--- config.mk ---
export PLATFORM = ihp-sg13g2
export DESIGN_NAME = adder8_reg
export DESIGN_NICKNAME = d
export VERILOG_FILES = /design/src/rtl/adder8_reg.sv
export SDC_FILE = /design/constraint.sdc
export NUM_CORES = 1
export LEC_CHECK = 0
export BUFFER_PORTS_ARGS = -buffer_cell sg13g2_buf_2
export CORE_AREA = 22 22 85 88
export DETAILED_ROUTE_END_ITERATION = 10
export DIE_AREA = 0 0 107 110
export GPL_ROUTABILITY_DRIVEN = 0
export HOLD_SLACK_MARGIN = 0.03
export PLACE_DENSITY = 0.55
export SYNTH_ARGS = -nofsm -noshare
export SYNTH_HDL_FRONTEND = slang
export SYNTH_SLANG_ARGS = --single-unit
--- constraint.sdc ---
create_clock -name clk -period 1.1 [get_ports clk]
set_input_delay 0.22 -clock clk [delete_from_list [all_inputs] [get_ports clk]]
set_output_delay 0.22 -clock clk [all_outputs]
set_load 0.05 [all_outputs]
--- src/rtl/adder8_reg.sv ---
// Registered WIDTH-bit adder with carry-in, carry-out and two's-complement overflow.
// Carries come from 4-bit lookahead groups whose group carries ripple between groups.
module adder8_reg #(
  parameter int WIDTH = 8
) (
  input  logic             clk,
  input  logic             rst,
  input  logic [WIDTH-1:0] a,
  input  logic [WIDTH-1:0] b,
  input  logic             cin,
  output logic [WIDTH-1:0] sum,
  output logic             cout,
  output logic             ovf
);

  localparam int NGROUPS = WIDTH / 4;

  logic [WIDTH-1:0] g;
  logic [WIDTH-1:0] p;
  logic [WIDTH:0]   c;
  logic [WIDTH-1:0] sum_next;
  logic             ovf_next;

  assign g    = a & b;
  assign p    = a ^ b;
  assign c[0] = cin;

  // Each group resolves its internal carries from its own carry-in only
  for (genvar k = 0; k < NGROUPS; k++) begin : grp
    localparam int B = 4 * k;
    logic ci;
    assign ci = c[B];

    assign c[B+1] = g[B] | (p[B] & ci);
    assign c[B+2] = g[B+1] | (p[B+1] & g[B]) | (p[B+1] & p[B] & ci);
    assign c[B+3] = g[B+2] | (p[B+2] & g[B+1]) | (p[B+2] & p[B+1] & g[B])
                  | (p[B+2] & p[B+1] & p[B] & ci);
    assign c[B+4] = g[B+3] | (p[B+3] & g[B+2]) | (p[B+3] & p[B+2] & g[B+1])
                  | (p[B+3] & p[B+2] & p[B+1] & g[B])
                  | (p[B+3] & p[B+2] & p[B+1] & p[B] & ci);
  end

  assign sum_next = p ^ c[WIDTH-1:0];
  assign ovf_next = (a[WIDTH-1] == b[WIDTH-1]) && (sum_next[WIDTH-1] != a[WIDTH-1]);

  always_ff @(posedge clk) begin
    if (rst) begin
      sum  <= '0;
      cout <= 1'b0;
      ovf  <= 1'b0;
    end else begin
      sum  <= sum_next;
      cout <= c[WIDTH];
      ovf  <= ovf_next;
    end
  end

endmodule

==> qor.yml <==
power:
  p_int_mw: 0.7017
  p_leak_nw: 141.7
  power_frac_clock_pct: 12.8
  switching_share_pct: 24.82
  comb_power_share_pct: 29.3
  p_per_area_nw_per_um2: 519.7
  peakVddDrop_mv: 0.8318
  p_seq_share_pct: 57.9
  switchingPower_mw: 0.2317
timing:
  tightest_slew_ns: 0.1898
  slew_violations: 0
  fanout_violations: 0
  maxSlewHeadroom_pct: 92.43
  grt_setup_unrepaired: "false"
  min_period_ns: 0.9514
  hold_viol: 0
  setup_viol: 0
  finalCritPeriodShare_pct: 86.49
  hold_slack_ns: 0.3076
  fmax_ghz: 1.051
logic_synthesis:
  synth_area_sq_um: 1401
  yosysMostFrequentCell: "nor2_1"
  yosys_warnings: 1
  synth.top_cells.by_count: "nor2_1 (17), dfrbpq_1 (10), nor3_1 (7), o21ai_1 (6), xnor2_1 (6)"
  synth_area_leaders: "dfrbpq_1 (35%), nor2_1 (8.8%), mux2_1 (6.5%)"
  ys_ff_latch: 10
  ys_seq_area_share_pct: 34.98
  netlist-cell-type-count: 29
  syn_inst: 96
  yosysTopAreaCellShare_pct: 34.98
  avgSynthCellArea_sq_um: 14.59
  synth_flop_cell: "dfrbpq_1"
  synth_top_cell_by_area: "dfrbpq_1"
drt:
  metal3WireLength_microns: 1106
  first_pass_iters: 4
  highest_layer: "Metal4"
  drt-metal2-wl_microns: 1581
  metal4_length_microns: 41
  ant_nets: 0
  drt-vias-per-instance: 5.214
  drt_wl_total_microns: 2729
  drt_iter0_drc: 22
  num_vias: 756
  drc: 0
  post_drt_wl_per_cell_microns: 18.82
clock_tree:
  cts_root_buf: "buf_2"
  cts_made_buffers: 3
  cts_resized: 0
  clock_path_buffers: 2
  cts_htree_levels: 1
  cts_hold_buf: 0
  cts_tree: "done"
  post_cts.repair.setup_buffers: 0
  cts.sinks: 10
  path_clk_slew_ns: 0.05
die:
  fp.dieH_microns: 110
  die_area_sq_um: 11770
  initial_core_util_pct: 34.67
  fp.dieW_microns: 107
  coreArea_sq_um: 4041
  num_tap_cells: 0
  ioPinCount: 29
  num_rows: 17
setup_path:
  worst_setup_path_start_kind: "input pin"
  crit_chain: "buf_2 -> a21oi_2 -> nor3_2 -> a221oi_1 -> nor4_2 -> mux2_1"
  critPathBufInv: 1
  required_ns: 1.14
  crit_arrival_ns: 0.99
  critPathMaxFanout: 6
  cp-end-kind: "flop"
  path_delay_family: "simple AND/OR/NAND/NOR gates"
  slowest_stage: "mux2_1"
  cpPeakStageDelay_ns: 0.19
  critPathKind: "input pin to flop"
layout:
  drive_gt1_share_pct: 26.21
  nFillCells: 285
  num_antenna_cells: 0
  final_cell_area_sq_um: 1796
  syn2layout_area_growth_pct: 28.24
  final_net_count: 166
global_routing:
  grt_pass1_wl_microns: 4262
  gr-total-overflow: 0
  grt_max_degree: 8
  grt_pass1_vias: 759
  groute.usage.overall_pct: 3.226
  antenna_found_initial: 0
status:
  status: "complete, no violations"
place:
  portBuffers: 28
  dpl.hpwl_microns: 2402
  placed_cell_area_sq_um: 1769
min_path:
  hold_path_class: "input pin to flop"
flow_run:
  cap_violations: 0
## worst paths after layout
check  start     end  slack [ns]  cells after the start
max     b[0]  sum[4]        0.15                      6
min     b[7]    cout        0.31                      3
## tightest hold or removal path, cell delays in order
cell and delay [ns]:
buf_2 0.07, nor2_1 0.08, nor3_1 0.06
## sequential cells by signal (all words and copies together) (netlist names)
register	cells
sum	8
cout	1
ovf	1
## cell type report
type	count	area (sq um)	area share, %
Clock buffer	3	27.22	1.515
Inverter	2	10.89	0.6061
Multi-Input combinational cell	79	847.3	47.17
Sequential cell	10	489.9	27.27
Tie cell	10	72.58	4.040
Timing Repair Buffer	41	348.4	19.39
## power by group through the flow
| stage | sequential, mW | clock [mW] | combinational, mW |
|---|---|---|---|
| after CTS | 0.540 | 0.126 | 0.278 |
| after global routing | 0.541 | 0.137 | 0.299 |
| final | 0.540 | 0.120 | 0.274 |
| after global placement | 0.547 | 0 | 0.273 |
| after detailed placement | 0.547 | 0 | 0.277 |
| after floorplan | 0.610 | 0 | 0.122 |
## stage by stage
step           utilization (%)  setup TNS, ns  instances  total power [mW]  worst slack (ns)
2_1_floorplan                -              0        105            0.7325            0.1157
3_3_place_gp             43.78              0        142            0.8197          0.007670
3_5_place_dp             43.78       -0.01383        142            0.8245          -0.01383
4_1_cts                  44.45              0        145            0.9435            0.1547
5_1_grt                  44.45              0        145            0.9764           0.07024
6_report                 44.45              0        145            0.9335            0.1486
## cells in the final DEF (no fill, tap or decap)
| cell | n |
|---|---|
| mux2_1 | 5 |
| a21oi_2 | 1 |
| nor4_2 | 1 |
| nor2_1 | 17 |
| buf_1 | 13 |
| xnor2_1 | 6 |
| or3_2 | 1 |
| and2_1 | 3 |
| nor3_2 | 2 |
| nand3_1 | 1 |
| a21o_2 | 1 |
| a21oi_1 | 4 |
| nor4_1 | 2 |
| a21o_1 | 3 |
| nand2_1 | 4 |
| or2_1 | 2 |
| buf_2 | 31 |
| a221oi_1 | 3 |
| o21ai_1 | 6 |
| dfrbpq_1 | 10 |
| a22oi_1 | 2 |
| inv_1 | 2 |
| xor2_1 | 2 |
| nor2_2 | 1 |
| nor3_1 | 7 |
| nor2b_1 | 4 |
| nand2b_1 | 1 |
| tiehi | 10 |
## routing by layer
metal | up-vias | GRT usage (%)
Metal1 | 431 | -
Metal2 | 311 | 8.292
Metal3 | 14 | 4.968
Metal4 | 0 | 0
Metal5 | - | 0
## logic make-up (layout without fill, tap and decap cells)
group           count (synthesis)  count (layout)  share of synthesized area, %
simple gates                   46              46                         29.79
compound gates                 20              20                         15.93
flops                          10              10                         34.98
xor+xnor                        8               8                         8.291
buf+inv                         6              46                         4.016
mux                             5               5                         6.477
other cells                     1              10                        0.5182
Power figures use the tool's default switching activity.
